**src/rtl/lzc_pipe.sv**
```systemverilog
// Pipelined leading-zero / leading-one counter with valid/ready handshakes on both sides.
// Define LZC_PIPE_NORM_EN to add o_norm (operand shifted left by the count, carried alongside o_cnt).
module lzc_pipe #(
    parameter int WIDTH  = 16,
    parameter int STAGES = 2,
    localparam int CNTW  = $clog2(WIDTH) + 1
) (
    input  logic             clk,
    input  logic             rst,
    input  logic             i_valid,
    output logic             o_ready,
    input  logic [WIDTH-1:0] i_data,
    input  logic             i_mode,
    output logic             o_valid,
    input  logic             i_ready,
    output logic [CNTW-1:0]  o_cnt,
    output logic             o_sat
`ifdef LZC_PIPE_NORM_EN
    ,
    output logic [WIDTH-1:0] o_norm
`endif
);

    localparam int LVLS = $clog2(WIDTH);
    localparam int PADW = 1 << LVLS;

    // Merge level j+1 is built in stage mergeStage(j); the root merge always lands in the last stage,
    // and each earlier stage registers the tree right after the last level it builds.
    function automatic int mergeStage(input int j);
        return ((j + 1) * STAGES - 1) / LVLS;
    endfunction

    function automatic int endLevel(input int k);
        int n;
        n = 0;
        for (int j = 0; j < LVLS; j++)
            if (mergeStage(j) <= k) n++;
        return n;
    endfunction

    function automatic int regStage(input int l);
        int s;
        s = -1;
        for (int k = 0; k < STAGES - 1; k++)
            if (endLevel(k) == l) s = k;
        return s;
    endfunction

    logic [STAGES-1:0] valid_q;
    logic [STAGES-1:0] validIn;
    logic [STAGES-1:0] rdy;
    logic              allFull;
    logic [PADW-1:0]   padded;
    logic [CNTW-1:0]   cnt_d, cnt_q;
    logic              sat_d, sat_q;

    // A stage may load unless it and every stage after it are full while the output is stalled.
    always_comb begin
        allFull = 1'b1;
        for (int k = STAGES - 1; k >= 0; k--) begin
            allFull = allFull & valid_q[k];
            rdy[k]  = i_ready | ~allFull;
        end
    end

    for (genvar k = 0; k < STAGES; k++) begin : g_vin
        if (k == 0) begin : g_first
            assign validIn[k] = i_valid;
        end else begin : g_next
            assign validIn[k] = valid_q[k-1];
        end
    end

    always_ff @(posedge clk or posedge rst) begin
        if (rst) begin
            valid_q <= '0;
        end else begin
            for (int k = 0; k < STAGES; k++)
                if (rdy[k]) valid_q[k] <= validIn[k];
        end
    end

    // Leading ones become leading zeros of the inverted operand; padding below the LSB is always a stopper.
    always_comb begin
        padded = '1;
        padded[PADW-1 -: WIDTH] = i_data ^ {WIDTH{i_mode}};
    end

    for (genvar l = 0; l <= LVLS; l++) begin : g_lvl
        localparam int N  = PADW >> l;
        localparam int RS = regStage(l);

        logic [N-1:0]           zC, zO;
        logic [N-1:0][CNTW-1:0] cntC, cntO;

        if (l == 0) begin : g_leaf
            assign zC   = ~padded;
            assign cntC = '0;
        end else begin : g_merge
            always_comb begin
                for (int i = 0; i < N; i++) begin
                    if (g_lvl[l-1].zO[2*i+1]) begin
                        zC[i]   = g_lvl[l-1].zO[2*i];
                        cntC[i] = g_lvl[l-1].cntO[2*i] | CNTW'(1 << (l - 1));
                    end else begin
                        zC[i]   = 1'b0;
                        cntC[i] = g_lvl[l-1].cntO[2*i+1];
                    end
                end
            end
        end

        if (RS >= 0) begin : g_reg
            always_ff @(posedge clk or posedge rst) begin
                if (rst) begin
                    zO   <= '0;
                    cntO <= '0;
                end else if (rdy[RS]) begin
                    zO   <= zC;
                    cntO <= cntC;
                end
            end
        end else begin : g_wire
            assign zO   = zC;
            assign cntO = cntC;
        end
    end

    always_comb begin
        cnt_d = g_lvl[LVLS].zO[0] ? CNTW'(PADW) : g_lvl[LVLS].cntO[0];
        sat_d = (cnt_d == CNTW'(WIDTH));
    end

    always_ff @(posedge clk or posedge rst) begin
        if (rst) begin
            cnt_q <= '0;
            sat_q <= 1'b0;
        end else if (rdy[STAGES-1]) begin
            cnt_q <= cnt_d;
            sat_q <= sat_d;
        end
    end

    assign o_ready = rdy[0];
    assign o_valid = valid_q[STAGES-1];
    assign o_cnt   = o_valid ? cnt_q : '0;
    assign o_sat   = o_valid & sat_q;

`ifdef LZC_PIPE_NORM_EN
    logic [WIDTH-1:0] dataLast;
    logic [WIDTH-1:0] norm_d, norm_q;

    for (genvar k = 0; k < STAGES - 1; k++) begin : g_data
        logic [WIDTH-1:0] data_q;
        logic [WIDTH-1:0] dataIn;
        if (k == 0) begin : g_first
            assign dataIn = i_data;
        end else begin : g_next
            assign dataIn = g_data[k-1].data_q;
        end
        always_ff @(posedge clk or posedge rst) begin
            if (rst) data_q <= '0;
            else if (rdy[k]) data_q <= dataIn;
        end
    end

    if (STAGES == 1) begin : g_dlast_in
        assign dataLast = i_data;
    end else begin : g_dlast_reg
        assign dataLast = g_data[STAGES-2].data_q;
    end

    // A count of WIDTH shifts every bit out, which gives the required all-zero result.
    assign norm_d = dataLast << cnt_d;

    always_ff @(posedge clk or posedge rst) begin
        if (rst) norm_q <= '0;
        else if (rdy[STAGES-1]) norm_q <= norm_d;
    end

    assign o_norm = o_valid ? norm_q : '0;
`endif

endmodule

```
**config.mk**
```make
export PLATFORM = asap7
export DESIGN_NAME = lzc_pipe
export DESIGN_NICKNAME = d
export VERILOG_FILES = /design/src/rtl/lzc_pipe.sv
export SDC_FILE = /design/constraint.sdc
export NUM_CORES = 1
export LEC_CHECK = 0
export ABC_CLOCK_PERIOD_IN_PS = 660
export BUFFER_PORTS_ARGS = -buffer_cell BUFx2_ASAP7_75t_R
export CORE_ASPECT_RATIO = 1.1
export CORE_UTILIZATION = 50
export CORNER = TC
export CTS_CLUSTER_DIAMETER = 10
export DETAILED_ROUTE_END_ITERATION = 12
export PLACE_DENSITY = 0.75
export SETUP_SLACK_MARGIN = 15.0
export SLEW_MARGIN = 25
export SYNTH_ARGS = -nofsm -noshare
export SYNTH_HDL_FRONTEND = slang
export SYNTH_SLANG_ARGS = --single-unit
```
**constraint.sdc**
```tcl
# times in ps, capacitances in fF
create_clock -name clk -period 660 [get_ports clk]
set_clock_uncertainty 10 [all_clocks]
set_input_delay 33 -clock clk [delete_from_list [all_inputs] [get_ports clk]]
set_output_delay 33 -clock clk [all_outputs]
set_load 2 [all_outputs]
```
==> After elaboration in Yosys (flattened, before gate mapping) <==
Index checks and enable logic that the tools add are counted.
W data, S select, Z words.
{ "totals": {"regBits": 32, "out_inout_bits": 8} }
{ "classes": {"n_mux": 32, "n_eq_ne": 1, "n_bitwise": 8} }
{ "op_table": {"columns": ["op", "count"], "rows": [
  ["$mux W5", 7],
  ["$mux W1", 23],
  ["$not A16 Y16", 1],
  ["$xor A16 B16 Y16", 1],
  ["$eq A5 B5 Y1 const B", 1],
  ["$mux W2", 2],
  ["$and A1 B1 Y1", 2],
  ["$not A1 Y1", 2],
  ["$or A1 B1 Y1", 2]
]} }

==> Longest topological paths before layout <==
{ "logic_depth": {"depth_word": 4, "depth_mapped": 7} }

==> Worst setup path before layout <==
No wires, ideal clock.
{ "synth_path": {"path_type": "register -> register", "startpoint": "register valid_q[1]", "endpoint": "register g_lvl[2].cntO[0] in the netlist's numbering", "required_time_ps": 624.2, "t_arrival_ps": 212.2, "path_stages_with_launch": 8, "n_path_buf": 2, "slack_ps": 412.0, "path_cell_list": "DFFASRHQNx1 BUFx6f OR2x6 NOR2x2 INVx2 BUFx6f OA211x2 AOI21x1"} }
{ "synth_between": {"elab_chain_cells": 3} }
{ "synth_lines": {"columns": ["element", "line", "source"], "rows": [
  ["start: declaration", "49", "logic [STAGES-1:0] valid_q;"],
  ["start signal: indexed assignment", "79", "if (rdy[k]) valid_q[k] <= validIn[k];"],
  ["$and A1 B1 Y1", "61", "allFull = allFull & valid_q[k];"],
  ["$not A1 Y1", "62", "rdy[k] = i_ready | ~allFull;"],
  ["$or A1 B1 Y1", "62", null],
  ["named net o_ready", "11", "output logic o_ready,"],
  ["end signal: assignment", "120", "cntO <= cntC;"],
  ["end: declaration", "94", "logic [N-1:0][CNTW-1:0] cntC, cntO;"]
]} }
The timed path passes the listed nets, and every way through them passes these cells.
A chain may end at the register's enable or synchronous reset.

==> Worst setup path after layout <==
{ "layout_path": {"startpoint": "register valid_q[1]", "endpoint": "output o_ready"} }
{ "layout_between": {"elab_chain_cells": 3} }
{ "layout_lines": {"columns": ["element", "line"], "rows": [
  ["$and A1 B1 Y1", "61"],
  ["$not A1 Y1", "62"],
  ["$or A1 B1 Y1", "62"],
  ["end: declaration", "11"]
]} }
No other way between the ends.

==> results.md <==
* DP Wirelength at 239 µm
* P_int at 0.0487 mW
* DIE AREA at 61.5 µm²
* Share of cells above drive strength 1 at 29.5%
* Postcts setup bufs at 0
* Die H at 8.12 µm
* Net switching power at 0.0264 mW
* Area of the mapped netlist at 17.0 µm²
* Vias in the first global route at 1243
* Final Hold Viols at 0
* FP Rows at 22
* CTS max path bufs at 2
* Num CTS Buffers at 3
* Seq/Total Area, Yosys at 42.3%
* Total vias in the final route at 1256
* Routed wire length per instance at 1.31 µm
* Switching Share at 35.2%
* Crit-path max FO at 14
* Final ANT Viol Nets at 0
* Critical path's slowest cell: DFFASRHQNx1
* DR iter-0 viols at 33
* Clock root cell: BUFx2
* Setup TNS at 0 ps
* Clock sinks at 19
* Max Cap Viol at 0
* Fin util at 63.8%
* Min Tclk post-route at 340 ps
* WHS at 9.99 ps
* End point of the critical path: o_ready
* Total of warnings raised by yosys at 1
* Cells after synthesis at 129
* Comb power frac at 30.3%
* Max stage delay on crit path at 98 ps
* CTS tree: built
* Drt total wl at 285 µm
* DIE WIDTH at 7.57 µm
* Highest Clock Rate at 2.94 GHz
* Relative slew slack at 51.1%
* CP Capture Type: primary output
* Pwr dens at 3600 nW/µm²
* Diode count at 0
* Boundary Pins at 29
* IO Port Bufs at 28
* Initial Util at 52.1%
* Worst skew pair latency at 45 ps
* Core area at 32.7 µm²
* Period Utilization, post-route at 51.5%
* Gr usage total at 6.05%
* Worst EP required at 617 ps
* Worst setup path category: flop to primary output
* Critical Path AT at 297 ps
* # nets final at 195
* Design Power at 0.0751 mW
* Status: finished clean
* LEAKAGE at 12.4 nW
* #FFs+latches synth at 19
* R2R Setup Slk at 345 ps
* R2r worst-path depth at 5
* Clock transition at path regs at 32 ps
* Least-Margin Pin Slew at 157 ps
* Post-CTS Resized at 0
* Share of total power in the clock network at 21.5%
* Unrepaired setup endpoints after global routing: no
* Syn Area/Cell at 0.132 µm²
* Hold buffers post-CTS at 2
* Setup-failing EPs final at 0
* Placer Congestion at 0.482
* Crit path cell chain: OR2x6 > NOR2x2 > INVx2 > BUFx2
* Htree depth at 1
* Hold Crit Class: input pin to asynchronous set/reset pin
* First-pass GRT wire length at 499 µm
* Pre-Repair DR Iteration Count at 2
* Slew Viols, Final at 0
* Area grow syn2layout at 22.4%
* Yosys cell types at 21
* R2r endpoint: g_lvl[2].cntO[16]
* DRC viols at 0
* Startpoint Class: flop
* Max VDD drop at 1940 µV
* Grt total ovfl at 0
* Worst r2r src: valid_q[1]
* CP startpoint: valid_q[1]
* Sequential Power Share at 48.2%
* Largest net degree at the start of global routing at 21
* Vias per Instance at 5.79
flip-flops by register name, summed over array words and instances, names as in the netlist:
signal      cells
g_lvl.zO        4
cnt_q           5
valid_q         2
g_lvl.cntO      8
through the flow:
stage	std cells	setup slack, ps	cell area [µm²]
floorplan	147	412	17.8
global placement	211	352	20.4
detailed placement	211	348	20.4
CTS	217	319	20.9
global route	217	306	20.9
finish	217	320	20.9
logic make-up (layout without fill, tap and decap cells):
logic type | Yosys count | count (layout) | synth area share [%]
AO/OA/AOI/OAI | 41 | 41 | 26.0
other | 1 | 19 | 0.257
buffers and inverters | 31 | 57 | 10.3
flip-flops | 19 | 19 | 42.3
AND/OR/NAND/NOR | 37 | 37 | 21.2
per-layer routing:
metal	vias to the layer above	global-route usage (%)	wire length, µm
M5	0	2.89	15
M6	0	0	0
M1	513	-	-
M3	53	13.0	150
M7	-	0	0
M2	677	11.6	97
M4	13	1.94	22
layout make-up:
class | instances | area (µm²)
Clock buffer | 4 | 0.292
Fill cell | 199 | 11.9
Inverter | 23 | 1.02
Multi-Input combinational cell | 78 | 8.05
Sequential cell | 19 | 7.20
Tap cell | 44 | 1.28
Tie cell | 19 | 0.831
Timing Repair Buffer | 30 | 2.19
power groups by stage:
stage	combinational (mW)	sequential [mW]	clock, mW
4_1_cts	0.0229	0.0363	0.0166
3_3_place_gp	0.0222	0.0371	0
2_1_floorplan	0.0193	0.0353	0
3_5_place_dp	0.0227	0.0372	0
5_1_grt	0.0242	0.0366	0.0174
6_report	0.0228	0.0362	0.0161
synth_stat cells:
| cell | instances | area share, % |
|---|---|---|
| INVx1 | 22 | 5.6 |
| DFFASRHQNx1 | 19 | 42 |
| AOI21x1 | 14 | 9.6 |
| AO21x1 | 12 | 6.2 |
| OA211x2 | 10 | 6.8 |
| NOR2x1 | 9 | 4.6 |
| NAND2x1 | 7 | 3.6 |
| BUFx2 | 6 | 2.6 |
| AND3x1 | 4 | 2.1 |
| AND5x1 | 4 | 2.7 |
| OR3x1 | 4 | 2.1 |
| OR5x1 | 4 | 2.7 |
| AO32x1 | 3 | 2.1 |
| OR2x2 | 3 | 1.5 |
| BUFx6f | 2 | 1.7 |
| AO22x1 | 1 | 0.77 |
| INVx2 | 1 | 0.34 |
| NOR2x2 | 1 | 0.86 |
| OA21x2 | 1 | 0.60 |
| OR2x6 | 1 | 1.0 |
| TIEHIx1 | 1 | 0.26 |
worst max-delay path, delay by kind of cell (launching register included):
family | cells | cell delay [ps]
simple gates | 2 | 82
buf+inv | 2 | 67
flops | 1 | 98
how the worst min path moves through the flow:
stage | startpoint | to | slack [ps] | cells after the start
2_1_floorplan | i_ready | cnt_q[4] | 29 | 2
3_3_place_gp | g_lvl[2].cntO[1] | g_lvl[2].cntO[1] | 48 | 1
3_5_place_dp | g_lvl[2].cntO[1] | g_lvl[2].cntO[1] | 48 | 1
4_1_cts | rst | cnt_q[4] | 11 | 2
5_1_grt | i_valid | valid_q[0] | 9 | 3
6_report | rst | cnt_q[4] | 10 | 2
cells in the final DEF (no fill, tap or decap), drive strengths merged:
master,n
BUF,34
INV,23
DFFASRHQN,19
TIEHI,19
AOI21,14
AO21,12
OA211,10
NOR2,10
NAND2,7
OR3,4
AND5,4
OR5,4
AND3,4
OR2,4
AO32,3
OA21,1
AO22,1
No activity file was read; power rests on OpenSTA's default activity.
